===== src/rtl/display_pkg.sv =====
`default_nettype none
// +--------------------------------------------------------------------+
// | display_pkg: shared constants and helpers for the display scanner  |
// | Rev 1.0                                                            |
// +--------------------------------------------------------------------+
package display_pkg;

  localparam logic [3:0] BCD_MAX          = 4'd9;
  localparam int         DEFAULT_N_DIGITS = 4;
  // Widest frame the helpers below are sized for.
  localparam int         MAX_DIGITS       = 16;

  function automatic logic [MAX_DIGITS-1:0] an_off(input int n);
    logic [MAX_DIGITS-1:0] m;
    m = '0;
    for (int i = 0; i < MAX_DIGITS; i++) begin
      if (i < n) m[i] = 1'b1;
    end
    return m;
  endfunction

  function automatic logic [3:0] digit_nibble(input logic [4*MAX_DIGITS-1:0] frame,
                                              input int k);
    return frame[4*k +: 4];
  endfunction

  function automatic logic bcd_invalid(input logic [3:0] nib);
    return nib > BCD_MAX;
  endfunction

endpackage
`default_nettype wire


===== src/rtl/scan_tick_gen.sv =====
`default_nettype none
// +--------------------------------------------------------------------+
// | scan_tick_gen: free-running slot prescaler with wrap tick          |
// | Rev 1.0                                                            |
// +--------------------------------------------------------------------+
module scan_tick_gen #(
  parameter int PRESCALE = 50000
) (
  input  logic                        clk,
  input  logic                        rst_n,
  output logic [$clog2(PRESCALE)-1:0] cnt,
  output logic                        tick
);

  localparam int               c_w    = $clog2(PRESCALE);
  localparam logic [c_w-1:0]   c_last = c_w'(PRESCALE - 1);

  logic [c_w-1:0] r_cnt;

  always_ff @(posedge clk or negedge rst_n) begin
    if (!rst_n) begin
      r_cnt <= '0;
    end else if (r_cnt == c_last) begin
      r_cnt <= '0;
    end else begin
      r_cnt <= r_cnt + c_w'(1);
    end
  end

  assign cnt  = r_cnt;
  assign tick = (r_cnt == c_last);

endmodule
`default_nettype wire


===== src/rtl/display_scan_ctrl.sv =====
`default_nettype none
// +--------------------------------------------------------------------+
// | display_scan_ctrl: multiplexed 7-seg scan with frame-sync updates  |
// | Rev 1.0                                                            |
// +--------------------------------------------------------------------+
module display_scan_ctrl #(
  parameter int N_DIGITS = display_pkg::DEFAULT_N_DIGITS,
  parameter int PRESCALE = 50000,
  parameter int DEAD     = 2
) (
  input  logic                  clk,
  input  logic                  rst_n,
  input  logic                  load,
  input  logic [4*N_DIGITS-1:0] digits_in,
  input  logic [N_DIGITS-1:0]   dot_in,
  input  logic                  blank_lz,
  output logic [3:0]            bin,
  output logic                  dot,
  output logic [N_DIGITS-1:0]   an,
  output logic                  upd_ack,
  output logic                  bcd_err
);

  import display_pkg::*;

  localparam int                          c_cnt_w      = $clog2(PRESCALE);
  localparam int                          c_idx_w      = $clog2(N_DIGITS);
  localparam logic [MAX_DIGITS-1:0]       c_an_off_all = an_off(N_DIGITS);
  localparam logic [N_DIGITS-1:0]         c_an_off     = c_an_off_all[N_DIGITS-1:0];
  localparam logic [c_idx_w-1:0]          c_idx_last   = c_idx_w'(N_DIGITS - 1);

  logic [c_cnt_w-1:0]      w_cnt;
  logic                    w_tick;
  logic [c_idx_w-1:0]      r_idx;
  logic [4*N_DIGITS-1:0]   r_shadow, r_active;
  logic [N_DIGITS-1:0]     r_shadow_dot, r_active_dot;
  logic                    r_pending;
  logic [N_DIGITS-1:0]     r_an;
  logic [3:0]              r_bin;
  logic                    r_dot, r_upd_ack, r_bcd_err;

  logic                    w_commit;
  logic [4*MAX_DIGITS-1:0] w_active_ext, w_shadow_ext;
  logic [N_DIGITS-1:0]     w_blank, w_an_sel;
  logic                    w_shadow_err;
  logic [3:0]              w_cur_nib;

  scan_tick_gen #(
    .PRESCALE (PRESCALE)
  ) u_tick (
    .clk   (clk),
    .rst_n (rst_n),
    .cnt   (w_cnt),
    .tick  (w_tick)
  );

  // Commit only at the last slot's tick so a frame is never torn.
  assign w_commit = w_tick && (r_idx == c_idx_last) && r_pending;

  always_comb begin
    w_active_ext                   = '0;
    w_shadow_ext                   = '0;
    w_active_ext[4*N_DIGITS-1:0]   = r_active;
    w_shadow_ext[4*N_DIGITS-1:0]   = r_shadow;
  end

  // Walk from the most significant digit down, tracking "all zero so far".
  always_comb begin
    logic v_zero;
    v_zero  = 1'b1;
    w_blank = '0;
    for (int k = N_DIGITS - 1; k >= 0; k--) begin
      v_zero     = v_zero && (digit_nibble(w_active_ext, k) == 4'd0);
      w_blank[k] = bcd_invalid(digit_nibble(w_active_ext, k)) ||
                   (blank_lz && (k != 0) && v_zero);
    end
  end

  always_comb begin
    w_shadow_err = 1'b0;
    for (int k = 0; k < N_DIGITS; k++) begin
      w_shadow_err = w_shadow_err || bcd_invalid(digit_nibble(w_shadow_ext, k));
    end
  end

  always_comb begin
    w_an_sel = c_an_off;
    for (int k = 0; k < N_DIGITS; k++) begin
      if (r_idx == c_idx_w'(k)) w_an_sel[k] = 1'b0;
    end
  end

  assign w_cur_nib = digit_nibble(w_active_ext, int'(r_idx));

  always_ff @(posedge clk or negedge rst_n) begin
    if (!rst_n) begin
      r_idx        <= '0;
      r_shadow     <= '0;
      r_shadow_dot <= '0;
      r_active     <= '0;
      r_active_dot <= '0;
      r_pending    <= 1'b0;
    end else begin
      if (w_tick) begin
        r_idx <= (r_idx == c_idx_last) ? '0 : r_idx + c_idx_w'(1);
      end
      if (w_commit) begin
        r_active     <= r_shadow;
        r_active_dot <= r_shadow_dot;
      end
      // A load in the commit cycle lands in shadow and stays pending.
      if (load) begin
        r_shadow     <= digits_in;
        r_shadow_dot <= dot_in;
        r_pending    <= 1'b1;
      end else if (w_commit) begin
        r_pending    <= 1'b0;
      end
    end
  end

  always_ff @(posedge clk or negedge rst_n) begin
    if (!rst_n) begin
      r_an      <= c_an_off;
      r_bin     <= 4'd0;
      r_dot     <= 1'b0;
      r_upd_ack <= 1'b0;
      r_bcd_err <= 1'b0;
    end else begin
      r_an      <= ((w_cnt < c_cnt_w'(DEAD)) || w_blank[r_idx]) ? c_an_off : w_an_sel;
      r_bin     <= w_cur_nib;
      r_dot     <= r_active_dot[r_idx];
      r_upd_ack <= w_commit;
      if (w_commit) r_bcd_err <= w_shadow_err;
    end
  end

  assign an      = r_an;
  assign bin     = r_bin;
  assign dot     = r_dot;
  assign upd_ack = r_upd_ack;
  assign bcd_err = r_bcd_err;

endmodule
`default_nettype wire


===== config.mk =====
export PLATFORM = asap7
export DESIGN_NAME = display_scan_ctrl
export DESIGN_NICKNAME = d
export VERILOG_FILES = /design/src/rtl/display_pkg.sv /design/src/rtl/scan_tick_gen.sv /design/src/rtl/display_scan_ctrl.sv
export SDC_FILE = /design/constraint.sdc
export NUM_CORES = 1
export LEC_CHECK = 0
export BUFFER_PORTS_ARGS = -buffer_cell BUFx4_ASAP7_75t_R
export CORE_MARGIN = 1
export CORE_UTILIZATION = 25
export CORNER = BC
export DETAILED_ROUTE_END_ITERATION = 7
export SETUP_SLACK_MARGIN = 2.0
export SLEW_MARGIN = 0
export SYNTH_ARGS = -nofsm -noshare
export SYNTH_HDL_FRONTEND = slang
export SYNTH_SLANG_ARGS = --single-unit
export TNS_END_PERCENT = 100

===== constraint.sdc =====
# times in ps, capacitances in fF
create_clock -name clk -period 360 [get_ports clk]
set_input_delay 72 -clock clk [delete_from_list [all_inputs] [get_ports clk]]
set_output_delay 72 -clock clk [all_outputs]
set_load 1 [all_outputs]

Word-level counts from Yosys, hierarchy flattened
Index checks and enable logic that the tools add are counted.

storage, ports and cells
  flip-flop bits (word level) = 70
  bits of input ports = 24
  output and inout bits = 11

operators by class
  shift operators = 1
  mux-type cells = 13
  reductions and logical operators = 19
  order comparisons = 10
  add/sub/neg operators = 2
  eq/ne operators = 4

operators with widths
  kind                                                  number
  indexed part select 64 x 5 -> 4 bit                   1
  greater-than comparator 4 bit, second input constant  8
  adder 16 x 1 -> 16 bit, second input constant         1
  == test 16 bit, second input constant                 1
  < comparator 16 x 2 -> 1 bit, second input constant   1
  two-way mux 16 bit                                    1
  logical NOT 4 bit                                     3
  two-way mux 1 bit                                     8
  logical AND 1 bit                                     7
  logical OR 1 bit                                      7
  binary-select mux 1 bit (select 2 bit)                2
  == test 2 bit, second input constant                  2
  two-way mux 4 bit                                     1
  < comparator 2 x 3 -> 1 bit, second input constant    1
  adder 2 x 1 -> 2 bit, second input constant           1
  == test 2 x 1 -> 1 bit, second input constant         1
  logical NOT 2 bit                                     1
  two-way mux 2 bit                                     1
  nonzero test 2 bit                                    1

Depth between registers and ports, before layout
Gate-level depths: netlist (run 1).

  depth in word-level cells = 9
  mapped depth = 6
  mapped depth without buffers = 4

By module
Synthesis (run 1) repeated with hierarchy kept, for this count alone.

unflattened totals
  cells, all modules = 301
  area, all modules = 48.056 µm²

by module, submodules not included
  module             times used  cells an instance  sequential area each (µm²)  area each (µm²)
  display_scan_ctrl  1           226                20.470                      36.537
  scan_tick_gen      1           75                 6.065                       11.518

Worst setup path before layout (run 1)
OpenSTA, ideal clock, no wires.

  kind = flip-flop to flip-flop
  from = reg u_tick.r_cnt[0], in the netlist u_tick.cnt[0]
  to = reg u_tick.r_cnt[13], in the netlist u_tick.cnt[13]
  period minus slack after synthesis = 193.9 ps
  library setup time = 14.7 ps
  stages on the path, launching flop included = 6
  path buffers = 1
  required time = 345.3 ps
  slack = 166.1 ps
  data arrival time = 179.2 ps
  cells stage by stage = DFFASRHQNx1 -> OR4x1 -> BUFx3 -> OR3x2 -> OR4x1 -> XOR2x2

on the way
  longest elaborated chain between the ends = 2

ends and longest elaborated chain
  what                                                             line                                      text
  start, declared                                                  scan_tick_gen.sv:18                       logic [c_w-1:0] r_cnt;
  start signal, assigned                                           scan_tick_gen.sv:26                       r_cnt <= r_cnt + c_w'(1);
  adder 16 x 1 -> 16 bit / == test 16 bit (equally long branches)  scan_tick_gen.sv:26, scan_tick_gen.sv:23
  two-way mux 16 bit *                                             scan_tick_gen.sv:23                       end else if (r_cnt == c_last) begin

Mark *: on every way between the ends. The rest lies on a longest branch, timed or not.
A chain may end at the register's enable or synchronous reset.

Worst setup path after layout (run 1)
  from = reg r_idx[0]
  to = reg r_active[4]

on the way
  longest elaborated chain between the ends = 3

ends and longest elaborated chain
  what                            line                      text
  start, declared                 display_scan_ctrl.sv:34   logic [c_idx_w-1:0] r_idx;
  start signal, assigned          display_scan_ctrl.sv:105  r_idx <= (r_idx == c_idx_last) ? '0 : r_idx + c_idx_w'(1);
  == test 2 bit                   display_scan_ctrl.sv:58   assign w_commit = w_tick && (r_idx == c_idx_last) && r_pending;
  logical AND 1 bit (2 in a row)  display_scan_ctrl.sv:58
  end signal, assigned            display_scan_ctrl.sv:108  r_active <= r_shadow;
  end, declared                   display_scan_ctrl.sv:35   logic [4*N_DIGITS-1:0] r_shadow, r_active;

Every way passes these cells.

==> summary.md, run 1 <==
| Metric | Value |
|---|---|
| Avg Cell Area, Syn | 0.1611 um2 |
| Initial core utilization | 25.67% |
| Worst Path Arrival | 285 ps |
| Vias per cell | 6.034 |
| Worst-Skew Late Latency | 46 ps |
| H-Tree Depth | 3 |
| Switching part of the total | 27.69% |
| GR peak layer | M2 |
| Tightest Pin Transition | 216.0 ps |
| DRC | 0 |
| Share of layout cells above drive strength 1 | 20.80% |
| Hold bufs inserted after CTS | 0 |
| Synth warnings | 1 |
| Worst setup path start | r_idx[0] |
| Antenna viol nets, final | 0 |
| Min-Delay Path Class | in -> async |
| Distinct cells, synth | 29 |
| Reg2Reg Depth | 4 |
| M4 usage | 1.781% |
| Top-area cell type share of the netlist area | 55.83% |
| Worst R2R End | r_active[4] |
| Max-cap violations | 0 |
| Post-synth ARST share | 100.0% |
| Final clock skew | 2.633 ps |
| First-pass GRT wire length | 1350 um |
| Post-synthesis register bit count | 70 |
| Max Fanout on Critical Path | 22 |
| Max-slew violation count | 0 |
| Overflow after GRT | 0 |
| Sequential element share of the synthesized area | 55.83% |
| IO Port Bufs | 34 |
| Combinational fraction of design power | 8.7% |
| Worst setup EP type | register |
| Worst setup SP type | register |
| Sequential share of power | 45.4% |
| Pre-antenna DRT Iters | 3 |
| HPWL after DPL | 587.7 um |
| Main area contributors after synthesis | DFFASRHQNx1, AO21x1, AOI21x1 |
| Slew HR | 32.50% |
| Via count | 3,011 |
| Die H | 15.79 um |
| Post-synthesis cell area | 47.53 um2 |
| Top cell type by total area after synthesis | DFFASRHQNx1 |
| WL M2 | 363 um |
| Psw | 0.1243 mW |
| Final Cycle Share | 70.27% |
| Cells after synthesis | 295 |
| # IOs | 35 |
| Die ar. | 249.3 um2 |
| Initial DRC count | 110 |
| Final WL | 822 um |
| Clk buf depth | 2 |
| Total power per unit cell area | 7814 nW/um2 |
| Fin. Hold Viols | 0 |
| Avg WL per Cell | 1.647 um |
| CTS root buffer | BUFx4 |
| Most frequent cell after synthesis | DFFASRHQNx1 |
| Die Wd | 15.79 um |
| CP Capture Point | r_active[4] |
| Largest net degree at the start of global routing | 71 |
| Worst R2R Setup Slack | 107 ps |
| # diodes | 0 |
| Setup TNS Final | 0 ps |
| Area growth syn-to-layout | 20.83% |
| Setup ws final | 107.0 ps |
| Worst endpoint required time | 392 ps |
| # Post-CTS Setup Buffers | 0 |
| Clock sink count | 70 |
| Nets | 419 |
| Core ar. | 185.2 um2 |
| # resized after CTS | 0 |
| Clk pwr share | 45.9% |
| Worst setup path class | reg -> reg |
| Setup-failing EPs final | 0 |
| Worst R2R Start | r_idx[0] |
| Worst VDD drop | 1.708 mV |
| CTS Buf Count | 9 |
| Leakage | 25.80 nW |
| Clock transition at path regs | 15 ps |
| Pre-CTS setup slack | 117.4 ps |
| Status | complete, no violations |
| GR Util M2 | 10.54% |
| M3 WL | 372 um |
| Overall Global Routing Usage | 4.256% |
| Max Clk Rate | 3.953 GHz |
| Internal | 0.3245 mW |
| RePlAce Congestion | 0.5390 |
| RSZ-0062 raised after global routing | no |
| Vias in the first global route | 2,723 |
| CTS tree | done |
| Final min period | 253.0 ps |
| Most used DFF post-synth | DFFASRHQNx1 |
| WL M4 | 58 um |
| # rows | 50 |
| M3 GRT Util | 7.198% |
| Top cells by count, synth | DFFASRHQNx1, AO21x1, AND3x1, INVx1, NOR2x1 |
## power groups by stage
stage                     Sequential, mW  Clock (mW)  Combinational (mW)
after detailed placement           0.209           0              0.0389
after global routing               0.204       0.219              0.0415
after CTS                          0.204       0.210              0.0390
after floorplan                    0.208           0              0.0235
after global placement             0.209           0              0.0386
final                              0.204       0.206              0.0390
## final cells by class
class	instances	area (um2)
Sequential cell	70	26.54
Fill cell	850	127.7
Clock buffer	15	1.677
Multi-Input combinational cell	183	18.50
Tie cell	70	3.062
Tap cell	100	2.916
Inverter	25	1.094
Timing Repair Buffer	36	3.645
## sequential cells by signal, indices dropped and copies added, names as in the netlist
| name | count |
|---|---|
| r_shadow_dot | 4 |
| upd_ack | 1 |
| an | 4 |
| r_active_dot | 4 |
| dot | 1 |
| bcd_err | 1 |
| r_shadow | 16 |
| bin | 4 |
| r_pending | 1 |
| u_tick.cnt | 16 |
| r_active | 16 |
| r_idx | 2 |
## through the flow
stage / hold WS (ps) / cell area [um2] / utilization [%] / cells / power (mW)
after floorplan: 38.08 / 50.55 / - / 364 / 0.2311
after global placement: 39.72 / 55.75 / 30.11 / 484 / 0.2476
after detailed placement: 40.04 / 55.75 / 30.11 / 484 / 0.2478
after CTS: 39.67 / 57.43 / 31.02 / 499 / 0.4529
after global routing: 37.56 / 57.43 / 31.02 / 499 / 0.4648
final: 32.78 / 57.43 / 31.02 / 499 / 0.4488
## worst min path at each step
stage | cells past startpoint | endpoint | from
after detailed placement | 1 | r_active_dot[3] | r_active_dot[3]
after floorplan | 1 | bcd_err | bcd_err
after CTS | 2 | r_shadow[14] | digits_in[14]
after global placement | 1 | r_active_dot[3] | r_active_dot[3]
after global routing | 2 | r_shadow[13] | digits_in[13]
final | 1 | r_shadow[11] | rst_n
## critical path, stage by stage (launching register included)
cell,delay [ps]
DFFASRHQNx1,91
NOR3x1,35
AND5x1,62
AND3x1,29
AOI21x1,10
## cell families (layout without fill, tap and decap cells)
family	after synthesis	after routing	synth area share, %
simple gates	99	99	19.36
xor+xnor	10	10	3.374
other cells	1	70	0.09202
flops	70	70	55.83
buf+inv	41	76	5.153
compound gates	74	74	16.20
## cell usage in the layout (no fill, tap or decap), drive strengths merged, types with 2 or more instances in the layout
master	n
AND2	5
AND3	25
AND4	5
AND5	4
AO21	33
AOI21	21
BUF	51
DFFASRHQN	70
INV	25
NAND2	11
NOR2	23
OA21	4
OA211	6
OAI21	7
OR2	6
OR3	7
OR4	9
OR5	2
TIEHI	70
XNOR2	3
XOR2	7
## per-layer routing
metal | share of wire [%] | vias to the layer above
M7 | 0 | -
M6 | 0 | 0
M5 | 3.4 | 0
M4 | 7.1 | 23
M3 | 45 | 123
M2 | 44 | 1725
M1 | - | 1140
(Power assumes the default switching activity.)
==> run 2, diff against run 1 <==
- ABC_AREA: default -> 1
- clock period: 360 -> 229 ps (I/O delays scaled with it)
==> summary.md, run 2 <==
| Metric | Value |
|---|---|
| Status | complete, no violations |
| Fillers | 1,010 |
| Clk buf depth | 2 |
| Most frequent cells in the layout | DFFASRHQNx1, TIEHIx1, INVx1 |
| Slew HR | 69.59% |
| Post-synthesis cell area | 56.29 um2 |
| Share of layout cells above drive strength 1 | 23.85% |
| # resized after CTS | 0 |
| RePlAce Congestion | 0.5409 |
| M3 WL | 436 um |
| HPWL after DPL | 697.6 um |
| Hold bufs inserted after CTS | 0 |
| Reg2Reg Depth | 5 |
| Via count | 3,313 |
| Worst endpoint required time | 262 ps |
| # IOs | 35 |
| Overall Global Routing Usage | 4.255% |
| Total power per unit cell area | 11,350 nW/um2 |
| Worst VDD drop | 3.474 mV |
| Worst setup SP type | register |
| First-pass GRT wire length | 1553 um |
| Fin. Hold Viols | 0 |
| Setup-failing EPs final | 0 |
| Setup ws final | 10.96 ps |
| Vias per cell | 5.634 |
| # diodes | 0 |
| Main area contributors after synthesis | DFFASRHQNx1, NAND3x1, NAND2x2 |
| Hold_ws | 6.940 ps |
| Top cell type by total area after synthesis | DFFASRHQNx1 |
| IO Port Bufs | 34 |
| Min-Delay Path Class | in -> async |
| # Post-CTS Setup Buffers | 0 |
| Post-synth ARST share | 100.0% |
| Max Fanout on Critical Path | 22 |
| Area growth syn-to-layout | 19.24% |
| Antenna viol nets, final | 0 |
| Leakage | 31.83 nW |
| Most used DFF post-synth | DFFASRHQNx1 |
| Nets | 497 |
| Worst setup path class | reg -> reg |
| Max Clk Rate | 4.586 GHz |
| Final Cycle Share | 95.22% |
| Overflow after GRT | 0 |
| Initial core utilization | 25.34% |
| DRC | 0 |
| Final WL | 915 um |
| Worst Path Arrival | 251 ps |
| Synth warnings | 1 |
| H-Tree Depth | 3 |
| Total power | 0.7622 mW |
| Max-cap violations | 0 |
| Pre-antenna DRT Iters | 4 |
| Setup TNS Final | 0 ps |
| Final std cell area, no fill | 67.13 um2 |
| Core ar. | 222.1 um2 |
| Distinct cells, synth | 32 |
| Final min period | 218.0 ps |
| Top cells by count, synth | DFFASRHQNx1, INVx1, NOR2x1, NAND3x1, OAI21x1 |
| WL M4 | 62 um |
| Tightest Pin Transition | 97.31 ps |
| Initial DRC count | 51 |
| # rows | 55 |
| Largest net degree at the start of global routing | 44 |
| Post-synthesis register bit count | 70 |
| Avg WL per Cell | 1.556 um |
| CTS tree | done |
| RSZ-0062 raised after global routing | no |
| Clock transition at path regs | 19 ps |
| Cells after synthesis | 367 |
| Most frequent cell after synthesis | DFFASRHQNx1 |
| WL M2 | 395 um |
| Die H | 17.01 um |
| Final clock skew | 3.540 ps |
| Sequential element share of the synthesized area | 47.14% |
| Cell Area, Placed | 65.16 um2 |
| Die ar. | 289.2 um2 |
| Max-slew violation count | 0 |
| Die Wd | 17.01 um |
| Top-area cell type share of the netlist area | 47.14% |
| CTS Buf Count | 9 |
| Worst setup EP type | register |
| Pre-CTS setup slack | 15.59 ps |
| Avg Cell Area, Syn | 0.1534 um2 |
| Worst-Skew Late Latency | 48 ps |
| Clock sink count | 70 |
| CTS root buffer | BUFx4 |
| Vias in the first global route | 3,234 |
## run 2: cell count changes after synthesis, sizes merged, moves of 7 or more
cell	delta
OR4	-7
NOR2	+18
OR3	-7
AO21	-9
AOI21	-18
AND3	-17
NAND2	+29
OAI21	+20
INV	+47
NAND3	+28
## run 2: per-layer routing
layer / GRT usage, % / part of all wire (%)
M6: 0 / 0
M3: 7.896 / 48
M4: 1.897 / 6.8
M2: 9.917 / 43
M7: 0 / 0
M5: 1.282 / 2.2
## run 2: final cells by class
class	count	area, um2	area share [%]
Tie cell	70	3.062	4.561
Timing Repair Buffer	40	4.228	6.299
Sequential cell	70	26.54	39.53
Multi-Input combinational cell	210	24.89	37.08
Inverter	72	3.237	4.822
Tap cell	110	3.208	4.778
Clock buffer	13	1.691	2.520
Clock inverter	3	0.2770	0.4127
## run 2: cell families (layout without fill, tap and decap cells)
| logic type | after synthesis | count (layout) | synth area share, % |
|---|---|---|---|
| DFF | 70 | 70 | 47.14 |
| AOI/OAI and AO/OA | 69 | 69 | 13.21 |
| buffers and inverters | 86 | 128 | 8.573 |
| and+or+nand+nor | 134 | 134 | 29.01 |
| xor gates and xnor gates | 7 | 7 | 1.994 |
| other | 1 | 70 | 0.07770 |
## run 2: power breakdown
part / switching [mW] / leakage [nW] / total [mW] / internal, mW
Combinational: 0.0440 / 22.7 / 0.0741 / 0.0301
Sequential: 0.00906 / 7.51 / 0.317 / 0.308
Clock: 0.175 / 1.63 / 0.371 / 0.196
## run 2: path summary, 6_finish.rpt
path,from,endpoint,slack (ps)
setup / recovery,r_idx[0],r_pending,11
hold / removal,rst_n,r_active[15],7
setup reg to reg,r_idx[0],r_pending,11
hold reg to reg,r_pending,r_pending,38
max in group asynchronous,rst_n,r_active_dot[0],165
min in group clk,digits_in[12],r_shadow[12],13
## run 2: worst max-delay path, stage by stage, from the launching register on
cell and delay [ps]:
DFFASRHQNx1 71, NOR2x2 27, AND2x4 23, INVx2 42
NOR2x1 25, OAI21x1 12
## run 2: stage by stage
stage	instances	util [%]
after floorplan	436	-
after global placement	572	29.33
after detailed placement	572	29.33
after CTS	588	30.22
after global routing	588	30.22
final	588	30.22
